File: src/rtl/key_debounce_array_if.sv
// rtl/key_debounce_array_if.sv - raw key inputs and conditioned key event outputs
interface key_debounce_array_if #(
  parameter int N_KEYS = 4
);

  logic [N_KEYS-1:0] key_in;
  logic [N_KEYS-1:0] key_level;
  logic [N_KEYS-1:0] key_press;
  logic [N_KEYS-1:0] key_rel;
  logic [N_KEYS-1:0] key_long;
  logic [N_KEYS-1:0] key_rpt;

  // conditioner side: samples the pins, produces levels and strobes
  modport master (
    input  key_in,
    output key_level,
    output key_press,
    output key_rel,
    output key_long,
    output key_rpt
  );

  // pin/consumer side: drives the pins, observes levels and strobes
  modport slave (
    output key_in,
    input  key_level,
    input  key_press,
    input  key_rel,
    input  key_long,
    input  key_rpt
  );

endinterface

File: src/rtl/key_debounce_array.sv
// rtl/key_debounce_array.sv - N-channel key synchroniser, debouncer, press/release/long/repeat strobes
module key_debounce_array #(
  parameter int N_KEYS          = 4,
  parameter int DEBOUNCE_CYCLES = 1000,
  parameter int HOLD_CYCLES     = 50000,
  parameter int REPEAT_CYCLES   = 0,
  parameter int ACTIVE_LOW      = 1
) (
  input  logic                  clk,
  input  logic                  rst,
  key_debounce_array_if.master  kif
);

  localparam int CW   = $clog2(DEBOUNCE_CYCLES + 1);
  localparam int HMAX = (HOLD_CYCLES > REPEAT_CYCLES) ? HOLD_CYCLES : REPEAT_CYCLES;
  localparam int HW   = $clog2(HMAX + 1);

  // Compare values; every counter stops here and is cleared, so none ever wraps.
  localparam logic [CW-1:0] DB_LAST   = CW'(DEBOUNCE_CYCLES - 1);
  localparam logic [HW-1:0] HOLD_LAST = HW'(HOLD_CYCLES - 1);
  localparam logic [HW-1:0] RPT_LAST  = HW'((REPEAT_CYCLES > 0) ? REPEAT_CYCLES - 1 : 0);
  localparam logic          RPT_EN    = (REPEAT_CYCLES > 0);

  // Raw pin value of a released key, loaded into the synchronisers on reset.
  localparam logic [N_KEYS-1:0] RELEASED_RAW = (ACTIVE_LOW != 0) ? '1 : '0;

  localparam logic [1:0] ST_IDLE  = 2'd0;
  localparam logic [1:0] ST_PRESS = 2'd1;
  localparam logic [1:0] ST_HELD  = 2'd2;

  logic [N_KEYS-1:0] sync1;
  logic [N_KEYS-1:0] sync2;
  logic [N_KEYS-1:0] pol;
  logic [N_KEYS-1:0] db_done;
  logic [N_KEYS-1:0] accept_rise;
  logic [N_KEYS-1:0] accept_fall;

  logic [N_KEYS-1:0] level_q;
  logic [N_KEYS-1:0] press_q;
  logic [N_KEYS-1:0] rel_q;
  logic [N_KEYS-1:0] long_q;
  logic [N_KEYS-1:0] rpt_q;

  logic [CW-1:0] db_cnt [N_KEYS];
  logic [HW-1:0] hcnt   [N_KEYS];
  logic [1:0]    state  [N_KEYS];

  // Two-flop synchroniser per pin; reset parks every channel at "released".
  always_ff @(posedge clk) begin
    if (rst) begin
      sync1 <= RELEASED_RAW;
      sync2 <= RELEASED_RAW;
    end else begin
      sync1 <= kif.key_in;
      sync2 <= sync1;
    end
  end

  // Normalise polarity and detect the sample that completes a debounce run.
  always_comb begin
    pol     = (ACTIVE_LOW != 0) ? ~sync2 : sync2;
    db_done = '0;
    for (int i = 0; i < N_KEYS; i++) begin
      db_done[i] = (pol[i] != level_q[i]) && (db_cnt[i] == DB_LAST);
    end
    accept_rise = db_done & pol;
    accept_fall = db_done & ~pol;
  end

  // Debounce counters, debounced level and the press/release strobes, which
  // are registered on the same edge as the level so they line up with it.
  always_ff @(posedge clk) begin
    if (rst) begin
      level_q <= '0;
      press_q <= '0;
      rel_q   <= '0;
      for (int i = 0; i < N_KEYS; i++) begin
        db_cnt[i] <= '0;
      end
    end else begin
      press_q <= accept_rise;
      rel_q   <= accept_fall;
      level_q <= (level_q & ~accept_fall) | accept_rise;
      for (int i = 0; i < N_KEYS; i++) begin
        // any agreeing sample restarts the run, so short glitches never land
        if ((pol[i] == level_q[i]) || db_done[i]) begin
          db_cnt[i] <= '0;
        end else begin
          db_cnt[i] <= db_cnt[i] + 1'b1;
        end
      end
    end
  end

  // Per-channel hold FSM producing the long-press and auto-repeat strobes.
  always_ff @(posedge clk) begin
    if (rst) begin
      long_q <= '0;
      rpt_q  <= '0;
      for (int i = 0; i < N_KEYS; i++) begin
        state[i] <= ST_IDLE;
        hcnt[i]  <= '0;
      end
    end else begin
      long_q <= '0;
      rpt_q  <= '0;
      for (int i = 0; i < N_KEYS; i++) begin
        if (accept_fall[i]) begin
          // release beats a long/repeat due on the same edge
          state[i] <= ST_IDLE;
          hcnt[i]  <= '0;
        end else begin
          case (state[i])
            ST_IDLE: begin
              if (accept_rise[i]) begin
                state[i] <= ST_PRESS;
                hcnt[i]  <= '0;
              end
            end
            ST_PRESS: begin
              if (hcnt[i] == HOLD_LAST) begin
                long_q[i] <= 1'b1;
                state[i]  <= ST_HELD;
                hcnt[i]   <= '0;
              end else begin
                hcnt[i] <= hcnt[i] + 1'b1;
              end
            end
            ST_HELD: begin
              // with repeat disabled the counter simply parks at zero
              if (RPT_EN) begin
                if (hcnt[i] == RPT_LAST) begin
                  rpt_q[i] <= 1'b1;
                  hcnt[i]  <= '0;
                end else begin
                  hcnt[i] <= hcnt[i] + 1'b1;
                end
              end
            end
            default: begin
              state[i] <= ST_IDLE;
              hcnt[i]  <= '0;
            end
          endcase
        end
      end
    end
  end

  assign kif.key_level = level_q;
  assign kif.key_press = press_q;
  assign kif.key_rel   = rel_q;
  assign kif.key_long  = long_q;
  assign kif.key_rpt   = rpt_q;

endmodule
File: src/flat_wrapper.sv
// flat-port wrapper written by rule: the top's interface ports become plain ports
module key_debounce_array_flat 
#(
  parameter int N_KEYS          = 4,
  parameter int DEBOUNCE_CYCLES = 1000,
  parameter int HOLD_CYCLES     = 50000,
  parameter int REPEAT_CYCLES   = 0,
  parameter int ACTIVE_LOW      = 1
)
  (clk, rst, kif_key_in, kif_key_level, kif_key_press, kif_key_rel, kif_key_long, kif_key_rpt);
  key_debounce_array_if #(.N_KEYS(N_KEYS)) kif_i ();
  input  logic clk;
  input  logic rst;
  input wire logic [$bits(kif_i.key_in)-1:0] kif_key_in;
  output wire logic [$bits(kif_i.key_level)-1:0] kif_key_level;
  output wire logic [$bits(kif_i.key_press)-1:0] kif_key_press;
  output wire logic [$bits(kif_i.key_rel)-1:0] kif_key_rel;
  output wire logic [$bits(kif_i.key_long)-1:0] kif_key_long;
  output wire logic [$bits(kif_i.key_rpt)-1:0] kif_key_rpt;
  assign kif_i.key_in = kif_key_in;
  assign kif_key_level = kif_i.key_level;
  assign kif_key_press = kif_i.key_press;
  assign kif_key_rel = kif_i.key_rel;
  assign kif_key_long = kif_i.key_long;
  assign kif_key_rpt = kif_i.key_rpt;
  key_debounce_array #(.N_KEYS(N_KEYS), .DEBOUNCE_CYCLES(DEBOUNCE_CYCLES), .HOLD_CYCLES(HOLD_CYCLES), .REPEAT_CYCLES(REPEAT_CYCLES), .ACTIVE_LOW(ACTIVE_LOW)) u_core (.clk(clk), .rst(rst), .kif(kif_i));
endmodule
File: config.mk
export PLATFORM = asap7
export DESIGN_NAME = key_debounce_array_flat
export DESIGN_NICKNAME = d
export VERILOG_FILES = /design/src/rtl/key_debounce_array_if.sv /design/src/rtl/key_debounce_array.sv /design/src/flat_wrapper.sv
export SDC_FILE = /design/constraint.sdc
export NUM_CORES = 1
export LEC_CHECK = 0
export ABC_AREA = 1
export BUFFER_PORTS_ARGS = -buffer_cell BUFx2_ASAP7_75t_R
export CORE_MARGIN = 1
export CORE_UTILIZATION = 56
export CORNER = BC
export DETAILED_ROUTE_END_ITERATION = 10
export GPL_TIMING_DRIVEN = 0
export HOLD_SLACK_MARGIN = 10.0
export MAX_ROUTING_LAYER = M5
export PLACE_DENSITY = 0.86
export SLEW_MARGIN = 0
export SYNTH_ARGS = -nofsm -noshare
export SYNTH_HDL_FRONTEND = slang
export SYNTH_SLANG_ARGS = --single-unit
File: constraint.sdc
# times in ps, capacitances in fF
create_clock -name clk -period 200 [get_ports clk]
set_input_delay 40 -clock clk [delete_from_list [all_inputs] [get_ports clk]]
set_output_delay 40 -clock clk [all_outputs]
set_load 1 [all_outputs]
==> flow_summary.toml, run 1 <==
[final_layout]
final_core_util_pct = 69.9
nNetsFinal = 1003
drive_gt1_share_pct = 33.2
area_growth_pct = 22.9
antenna_cells = 0
final_area_um2 = 128

[synth]
yosys_warnings = 1
synth-compound-area-share_pct = 15.8
synth_top_area_share_pct = 38.0
synth_area_leaders = "DFFHQNx1 (38%), NAND2x1 (7.5%), OAI21x1 (7.3%)"
synth_commonest_cells = "INVx1 (141), DFFHQNx1 (136), NAND2x1 (89), NOR2x1 (67)"
synth-adder-area-share_pct = 0
synth_comb_area_leader = "simple AND/OR/NAND/NOR gates"
synth.most_common_cell = "INVx1"
ys_ff_latch = 136
synthSimpleGateAreaFrac_pct = 35.8
synth_xor_area_share_pct = 1.84
ys_seq_area_share_pct = 38.0
synthDistinctLibCells = 35
async_reset_ff_share_pct = 0
synth_flop_cell = "DFFHQNx1"
postSynthAreaPerCell_um2 = 0.124
synth_cells = 840
syn-cell-area_um2 = 104
netlist.top_cell.by_area = "DFFHQNx1"

[critical_path]
crit_chain = "NOR2x2 -> AND2x4 -> NAND2x2 -> NOR2x2 -> AOI21x1 -> INVx2 -> NOR2x2 -> NOR2x2 -> BUFx6f -> NAND3x1 -> OAI21x1"
path_common_cell = "NOR2x2"
crit_family = "simple AND/OR/NAND/NOR gates"
cp_num_buf_inv = 2
cp.arrival_ps = 261
path_class = "flip-flop to flip-flop"
cp_slowest_stage_delay_ps = 45
start_kind = "flip-flop"
critPathMaxFanout = 5
critPathCaptureType = "flip-flop"
cp_slowest_cell = "DFFHQNx1"
cp.required_ps = 256

[power]
ir_worst_vdd_mv = 8.26
leakagePower_nw = 90.6
fin_total_pwr_mw = 2.32
pwr_density_cell_nw_per_um2 = 18100

[route]
post-route-drc-count = 0
dr.pass1.iters = 4
drt_iter0_markers = 98
vias_per_cell = 6.36
ant_nets = 0
routed_wl_um = 1770
route.vias.total = 7065
routedWlPerCell_um = 1.60

[outcome]
failed_checks = "negative setup slack"
outcome = "finished, violations left"

[die]
start_util_pct = 56.9
core.rowCount = 50
die_w_um = 15.7
dieArea_um2 = 245
ios = 26
coreArea_um2 = 184
dieHeight_um = 15.7

[placed_design]
gp_congestion = 0.600
dpl_cell_area_um2 = 110
dp_hpwl_um = 1100
port_buffers = 21
post-place-ws_ps = -28.4

[sta]
finalSetupTns_ps = -39.7
clock_skew_ps = 4.96
finalHoldViolCount = 0
rsz0062_at_grt = "yes"
worst_slew_pin_slew_ps = 48.6
fin_crit_sh_pct = 103
max_freq_ghz = 4.87
slew_headroom_pct = 84.8
min_period_ps = 205
worst_slack_ps = -5.43
slew_violations = 0
finalSetupViolCount = 25

[cts]
clock_latency_ps = 63
cts_tree = "built"
cts_root_buf = "BUFx4"
clock_path_buffers = 2
cts_sinks = 136
cts_buffers = 17
htree_levels = 4
cts.reportedPaths.clkPinSlew_ps = 15

[global_route]
grt_pass1_wl_um = 2850
grt_overflow = 0
grt.total_usage_pct = 11.2
grt_max_degree = 17
first_global_vias = 6620

[min_path]
min_path_type = "primary input to flip-flop"

[flow_run]
maxCapViolCount = 0
## registers in the layout (all words and copies together) (netlist names)
signal                cells
u_core.hcnt              64
u_core.db_cnt            40
u_core.state              8
u_core.kif.key_level      4
u_core.kif.key_long       4
u_core.kif.key_press      4
u_core.kif.key_rel        4
u_core.sync1              4
u_core.sync2              4
## tightest hold or removal path, delay by kind of cell
| kind | cells | cell delay, ps |
|---|---|---|
| buffers and inverters | 3 | 35 |
| AND/OR/NAND/NOR | 1 | 15 |
## stage by stage
stage | hold WS (ps) | instances
final | 15.5 | 1110
after global routing | 13.1 | 1110
after CTS | 14.3 | 1059
after detailed placement | 30.6 | 964
after global placement | 30.5 | 964
after floorplan | 30.4 | 843
## final timing paths
path | from | cells after the start | slack [ps] | to
worst max-delay path | u_core.db_cnt[0][21]$_SDFF_PN0_ | 11 | -5 | u_core.hcnt[2][12]$_SDFFCE_PP0P_
worst min-delay path | kif_key_in[0] | 4 | 15 | u_core.sync1[0]$_SDFF_PP1_
worst min register to register | u_core.sync1[3]$_SDFF_PP1_ | 1 | 28 | u_core.sync2[3]$_SDFF_PP1_
worst max register to register | u_core.db_cnt[0][21]$_SDFF_PN0_ | 11 | -5 | u_core.hcnt[2][12]$_SDFFCE_PP0P_
## logic make-up (layout without fill, tap and decap cells)
logic type | Yosys count | after routing
buffers and inverters | 174 | 341
other | 1 | 4
AOI/OAI and AO/OA | 150 | 150
DFF | 136 | 136
and+or+nand+nor | 367 | 367
xor gates and xnor gates | 12 | 12
## cell type report
| type | count | area, um2 |
|---|---|---|
| flip-flops and latches | 136 | 39.8 |
| plain buffers | 23 | 2.49 |
| clock inverters | 11 | 1.79 |
| tie cells | 4 | 0.175 |
| fillers | 797 | 55.3 |
| clock buffers | 21 | 4.80 |
| multi-input cells | 529 | 57.5 |
| repair buffers | 135 | 12.1 |
| well taps | 100 | 2.92 |
| inverters | 151 | 6.94 |
## what timing repair did
action                                 4_1_cts  5_1_grt
hold buffers                                 8        0
endpoints found under the hold margin        4        0
setup endpoints to repair                   68       73
pin swaps                                   19       40
setup buffers                               55       49
resized for setup                           19       28
cloned                                       1        2
## report_power, final
part / internal [mW] / leakage, nW / switching [mW]
Combinational: 0.0314 / 62.4 / 0.0407
Clock: 0.727 / 5.59 / 0.493
Sequential: 1.03 / 22.6 / 0.00264
## layer usage
| layer | vias up | global-route usage [%] | routed length, um |
|---|---|---|---|
| M7 | - | - | 0 |
| M6 | 0 | - | 0 |
| M5 | 0 | 2.26 | 33 |
| M4 | 35 | 2.27 | 89 |
| M3 | 203 | 18.6 | 953 |
| M2 | 3841 | 18.5 | 698 |
| M1 | 2986 | - | - |
## layout by cell type, fill, tap and decap left out, types with 8 or more instances in the layout
| cell type | n |
|---|---|
| AO21x1 | 36 |
| NOR3x1 | 12 |
| BUFx6f | 20 |
| NOR2x2 | 21 |
| AOI21x1 | 28 |
| AND4x1 | 10 |
| AND2x2 | 39 |
| INVx2 | 19 |
| OAI21x1 | 65 |
| OR4x1 | 8 |
| AND3x1 | 65 |
| BUFx2 | 40 |
| BUFx10 | 16 |
| OA21x2 | 12 |
| BUFx3 | 97 |
| DFFHQNx2 | 8 |
| NOR2x1 | 59 |
| NAND3x1 | 27 |
| NAND2x1 | 84 |
| DFFHQNx1 | 128 |
| INVx1 | 131 |
| XOR2x2 | 10 |
| NAND2x2 | 12 |
Note: power is estimated with default switching activity, not from simulation.
==> inputs of run 2 (changes only) <==
--- a/config.mk
+++ b/config.mk
@@ -8,13 +8,13 @@
 export ABC_AREA = 1
 export BUFFER_PORTS_ARGS = -buffer_cell BUFx2_ASAP7_75t_R
 export CORE_MARGIN = 1
-export CORE_UTILIZATION = 56
+export CORE_UTILIZATION = 67
 export CORNER = BC
 export DETAILED_ROUTE_END_ITERATION = 10
 export GPL_TIMING_DRIVEN = 0
 export HOLD_SLACK_MARGIN = 10.0
 export MAX_ROUTING_LAYER = M5
-export PLACE_DENSITY = 0.86
+export PLACE_DENSITY = 0.95
 export SLEW_MARGIN = 0
 export SYNTH_ARGS = -nofsm -noshare
 export SYNTH_HDL_FRONTEND = slang
==> constraint.sdc (replaced) <==
# times in ps, capacitances in fF
create_clock -name clk -period 270 [get_ports clk]
set_input_delay 54 -clock clk [delete_from_list [all_inputs] [get_ports clk]]
set_output_delay 54 -clock clk [all_outputs]
set_load 1 [all_outputs]
==> flow_summary.toml, run 2 (synthesis gave the netlist of run 1 again) <==
[outcome]
outcome = "complete, no violations"

[global_route]
grt_util_m2_pct = 20.6
grt_max_degree = 17
grtUsagem3_pct = 20.7
grt.total_usage_pct = 12.6
grt_pass1_wl_um = 2720
grt_most_used_layer = "M3"
m4_usage_pct = 3.09
first_global_vias = 6442
grt_overflow = 0

[placed_design]
dp_cells = 954
dpl_cell_area_um2 = 109
post-place-ws_ps = 25.3
gp_congestion = 0.623
dp_hpwl_um = 1110
port_buffers = 21

[critical_path]
cp_slowest_cell = "DFFHQNx1"
crit_chain = "OR2x2 -> NOR2x1 -> NAND2x1 -> NOR2x2 -> AOI21x1 -> OAI21x1 -> NOR3x1 -> BUFx3 -> NAND2x1 -> OAI21x1"
cp.required_ps = 319
critPathCaptureType = "flip-flop"
cp.arrival_ps = 288
critPathMaxFanout = 10
cp_slowest_stage_delay_ps = 46
start_kind = "flip-flop"
path_class = "flip-flop to flip-flop"

[route]
post-route-drc-count = 0
wl_m3_um = 836
wirelength_m2_um = 609
ant_nets = 0
dr.pass1.iters = 4
routedWlPerCell_um = 1.60
vias_per_cell = 6.70
routed_wl_um = 1580
drt_iter0_markers = 134
route.vias.total = 6630
wl_m4_um = 103

[min_path]
min_path_type = "primary input to flip-flop"

[cts]
clock_path_buffers = 2
cts_resized = 0
clock_latency_ps = 64
hold_buffers = 4
cts_setup_buffers = 0
cts_buffers = 17
htree_levels = 4
cts_sinks = 136
cts_root_buf = "BUFx4"
cts.reportedPaths.clkPinSlew_ps = 13
cts_tree = "built"

[final_layout]
layout_commonest_cell = "INVx1"
final_area_um2 = 116
antenna_cells = 0
multi_input_area_um2 = 55.9
area_growth_pct = 10.6
largest_reg_flops = 64
fin_cells = 990
top_regs = "u_core.hcnt x64, u_core.db_cnt x40, u_core.state x8"
nNetsFinal = 893
final_core_util_pct = 76.6
drive_gt1_share_pct = 20.9
regMostFlops = "u_core.hcnt"
layout_common_cells = "INVx1 (141), DFFHQNx1 (136), NAND2x1 (89)"
num-fill-cells = 686
area.sequential_um2 = 39.7

[sta]
rsz0062_at_grt = "no"
max_freq_ghz = 4.19
slew_violations = 0
worst_slack_ps = 31.2
min_period_ps = 239
finalSetupViolCount = 0
finalSetupTns_ps = 0
clock_skew_ps = 4.12
fin_crit_sh_pct = 88.4
worst_slew_pin_slew_ps = 87.6
slew_headroom_pct = 72.6
hold_ws_ps = 16.1
finalHoldViolCount = 0

[die]
dieArea_um2 = 210
die_w_um = 14.5
start_util_pct = 69.2
core.rowCount = 45
coreArea_um2 = 151
dieHeight_um = 14.5
ios = 26

[flow_run]
maxCapViolCount = 0

[power]
pwr_density_cell_nw_per_um2 = 15400
fin_total_pwr_mw = 1.77
leakagePower_nw = 73.4
ir_worst_vdd_mv = 5.98
==> run 2: cell count changes in the layout (fill, tap and decap cells not counted), moves of 8 or more <==
| cell | delta |
|---|---|
| NOR2x2 | -8 |
| INVx2 | -9 |
| BUFx6f | -17 |
| NOR2x1 | +8 |
| BUFx3 | -91 |
| INVx1 | +10 |
| DFFHQNx1 | +8 |
| DFFHQNx2 | -8 |
==> run 2: final timing paths <==
kind / start / endpoint / slack, ps / cells past startpoint
setup / recovery: u_core.db_cnt[0][30]$_SDFF_PN0_ / u_core.hcnt[3][9]$_SDFFCE_PP0P_ / 31 / 10
setup reg to reg: u_core.db_cnt[0][30]$_SDFF_PN0_ / u_core.hcnt[3][9]$_SDFFCE_PP0P_ / 31 / 10
hold / removal: kif_key_in[1] / u_core.sync1[1]$_SDFF_PP1_ / 16 / 3
hold reg to reg: u_core.sync1[0]$_SDFF_PP1_ / u_core.sync2[0]$_SDFF_PP1_ / 28 / 1
==> run 2: final cells by class <==
class,instances,share of cell area (%)
Tie cell,4,0.151
Inverter,151,5.84
Tap cell,90,2.27
Clock inverter,8,0.656
Multi-Input combinational cell,529,48.4
Timing Repair Buffer,25,1.58
Sequential cell,136,34.3
Clock buffer,24,4.93
Buffer,23,1.88
==> run 2: critical path: cells and delay by family (launching register included) <==
family                 cells  cell delay, ps
buffers and inverters      1              27
flip-flops                 1              46
AND/OR/NAND/NOR            6             102
AO/OA/AOI/OAI              3              44
==> run 2: report_power, final <==
| part | internal, mW | switching (mW) |
|---|---|---|
| Combinational | 0.0144 | 0.0263 |
| Sequential | 0.763 | 0.00232 |
| Clock | 0.625 | 0.342 |
==> run 2: per-layer routing <==
layer  share of wire [%]  vias to the layer above
M1                     -                     2771
M7                     0                        -
M2                    39                     3589
M5                   1.8                        0
M6                     0                        0
M4                   6.5                       39
M3                    53                      231
==> inputs of run 3 (changes only) <==
--- a/config.mk
+++ b/config.mk
@@ -8,13 +8,13 @@
 export ABC_AREA = 1
 export BUFFER_PORTS_ARGS = -buffer_cell BUFx2_ASAP7_75t_R
 export CORE_MARGIN = 1
-export CORE_UTILIZATION = 67
+export CORE_UTILIZATION = 56
 export CORNER = BC
 export DETAILED_ROUTE_END_ITERATION = 10
 export GPL_TIMING_DRIVEN = 0
 export HOLD_SLACK_MARGIN = 10.0
 export MAX_ROUTING_LAYER = M5
-export PLACE_DENSITY = 0.95
+export PLACE_DENSITY = 0.86
 export SLEW_MARGIN = 0
 export SYNTH_ARGS = -nofsm -noshare
 export SYNTH_HDL_FRONTEND = slang
==> constraint.sdc (replaced) <==
# times in ps, capacitances in fF
create_clock -name clk -period 204 [get_ports clk]
set_input_delay 40.8 -clock clk [delete_from_list [all_inputs] [get_ports clk]]
set_output_delay 40.8 -clock clk [all_outputs]
set_load 1 [all_outputs]
==> flow_summary.toml, run 3 (synthesis gave the netlist of run 1 again) <==
[power]
intPower_mw = 1.58
power.switching_mw = 0.500
leakagePower_nw = 88.3
pwr-share-clk_pct = 47.9
seqPwrFrac_pct = 48.6
pwr_density_cell_nw_per_um2 = 16500
switching_share_pct = 24.0
p_comb_share_pct = 3.4
ir_worst_vdd_mv = 5.82
fin_total_pwr_mw = 2.08

[route]
wirelength_m2_um = 655
routed_wl_um = 1700
wl_m3_um = 914
post-route-drc-count = 0
routedWlPerCell_um = 1.54
vias_per_cell = 6.32
dr.pass1.iters = 3
route.vias.total = 6969
drt_iter0_markers = 86
wl_m4_um = 99
ant_nets = 0

[die]
start_util_pct = 56.9
coreArea_um2 = 184
dieArea_um2 = 245
ios = 26
die_w_um = 15.7
dieHeight_um = 15.7
core.rowCount = 50

[min_path]
min_path_type = "primary input to flip-flop"
hold_start = "kif_key_in[1]"
holdPathStages = 4
hold_end = "u_core.sync1[1]$_SDFF_PP1_"

[placed_design]
port_buffers = 21
dp_cells = 964
gp_congestion = 0.594
dp_hpwl_um = 1070
post-place-ws_ps = -27.0

[global_route]
first_global_vias = 6419
grt_overflow = 0
grt.total_usage_pct = 10.5
grt_max_degree = 17
grt_pass1_wl_um = 2640

[critical_path]
r2r_cells = 10
critPathCaptureType = "flip-flop"
worstSetupStartpoint = "u_core.hcnt[2][7]$_SDFFCE_PP0P_"
cp.required_ps = 256
r2r-start = "u_core.hcnt[2][7]$_SDFFCE_PP0P_"
reg2reg_to = "u_core.hcnt[2][9]$_SDFFCE_PP0P_"
rrSetupSlack_ps = -2
cp.arrival_ps = 257
path_class = "flip-flop to flip-flop"
start_kind = "flip-flop"
critPathMaxFanout = 5

[cts]
htree_levels = 4
cts_tree = "built"
clock_latency_ps = 63
cts_buffers = 17
cts_root_buf = "BUFx4"
cts_sinks = 136
cts.reportedPaths.clkPinSlew_ps = 13
clock_path_buffers = 2

[final_layout]
layout_commonest_cell = "INVx1"
largest_reg_flops = 64
regMostFlops = "u_core.hcnt"
fin_cells = 1102
nNetsFinal = 995
top_regs = "u_core.hcnt x64, u_core.db_cnt x40, u_core.state x8"
area_growth_pct = 20.6
final_core_util_pct = 68.6
area.sequential_um2 = 39.8
multi_input_area_um2 = 57.5
antenna_cells = 0
drive_gt1_share_pct = 32.3
layout_common_cells = "INVx1 (133), DFFHQNx1 (127), BUFx3 (87)"
num-fill-cells = 824

[sta]
min_period_ps = 206
clock_skew_ps = 3.64
slew_violations = 0
finalSetupViolCount = 4
finalSetupTns_ps = -4.37
max_freq_ghz = 4.86
worst_slew_pin_slew_ps = 47.8
slew_headroom_pct = 85.1
fin_crit_sh_pct = 101
rsz0062_at_grt = "yes"
worst_slack_ps = -1.80
finalHoldViolCount = 0

[flow_run]
maxCapViolCount = 0

[outcome]
failed_checks = "negative setup slack"
outcome = "finished, violations left"
-- run 3: area by class of cell --
| type | instances | area share [%] |
|---|---|---|
| Multi-Input combinational cell | 529 | 45.6 |
| Sequential cell | 136 | 31.6 |
| Timing Repair Buffer | 127 | 9.12 |
| Inverter | 151 | 5.46 |
| Clock buffer | 20 | 2.95 |
| Tap cell | 100 | 2.31 |
| Buffer | 23 | 1.98 |
| Clock inverter | 12 | 0.902 |
| Tie cell | 4 | 0.139 |
-- run 3: metrics by stage --
stage                     instance area [um2]  hold slack, ps
after floorplan                           105            30.4
after global placement                    109            30.5
final                                     126            17.3
after global routing                      126            15.0
after CTS                                 119            16.0
after detailed placement                  109            30.7
-- run 3: power groups by stage --
stage	Combinational, mW	Sequential, mW	Clock (mW)
after floorplan	0.0454	1.04	0
after global placement	0.0527	1.04	0
after detailed placement	0.0531	1.04	0
after CTS	0.0621	1.01	1.00
after global routing	0.0744	1.01	1.03
final	0.0712	1.01	0.997
-- run 3: worst max-delay path by stage --
| stage | endpoint | slack [ps] | cells past startpoint |
|---|---|---|---|
| after CTS | u_core.hcnt[2][14]$_SDFFCE_PP0P_ | -2 | 11 |
| final | u_core.hcnt[2][9]$_SDFFCE_PP0P_ | -2 | 10 |
| after global placement | u_core.hcnt[0][14]$_SDFFCE_PP0P_ | -25 | 8 |
| after floorplan | u_core.hcnt[3][0]$_SDFFCE_PP0P_ | -9 | 9 |
| after detailed placement | u_core.hcnt[0][14]$_SDFFCE_PP0P_ | -27 | 8 |
| after global routing | u_core.hcnt[2][4]$_SDFFCE_PP0P_ | -11 | 11 |
-- run 3: what timing repair did --
item	in CTS	in global routing
hold buffers	8	0
pin swaps	15	30
setup buffers	33	60
cloned	1	4
resized for setup	17	37
endpoints found under the hold margin	4	0
setup endpoints to repair	58	61
-- run 3: layer usage --
metal	track usage, %	up-vias	share of wire, %
M7	-	-	0
M6	-	0	0
M5	2.16	0	1.8
M4	2.51	43	5.8
M3	16.9	219	54
M2	17.5	3737	39
M1	-	2970	-
-- run 3: critical path, cell delays in order, from the launching register on --
cell,delay (ps)
DFFHQNx2,50
AND2x4,19
NAND2x1,12
NOR3x1,17
BUFx3,19
NAND3x2,10
NOR2x2,14
NOR2x2,12
NAND2x2,12
BUFx12f,17
OAI21x1,9
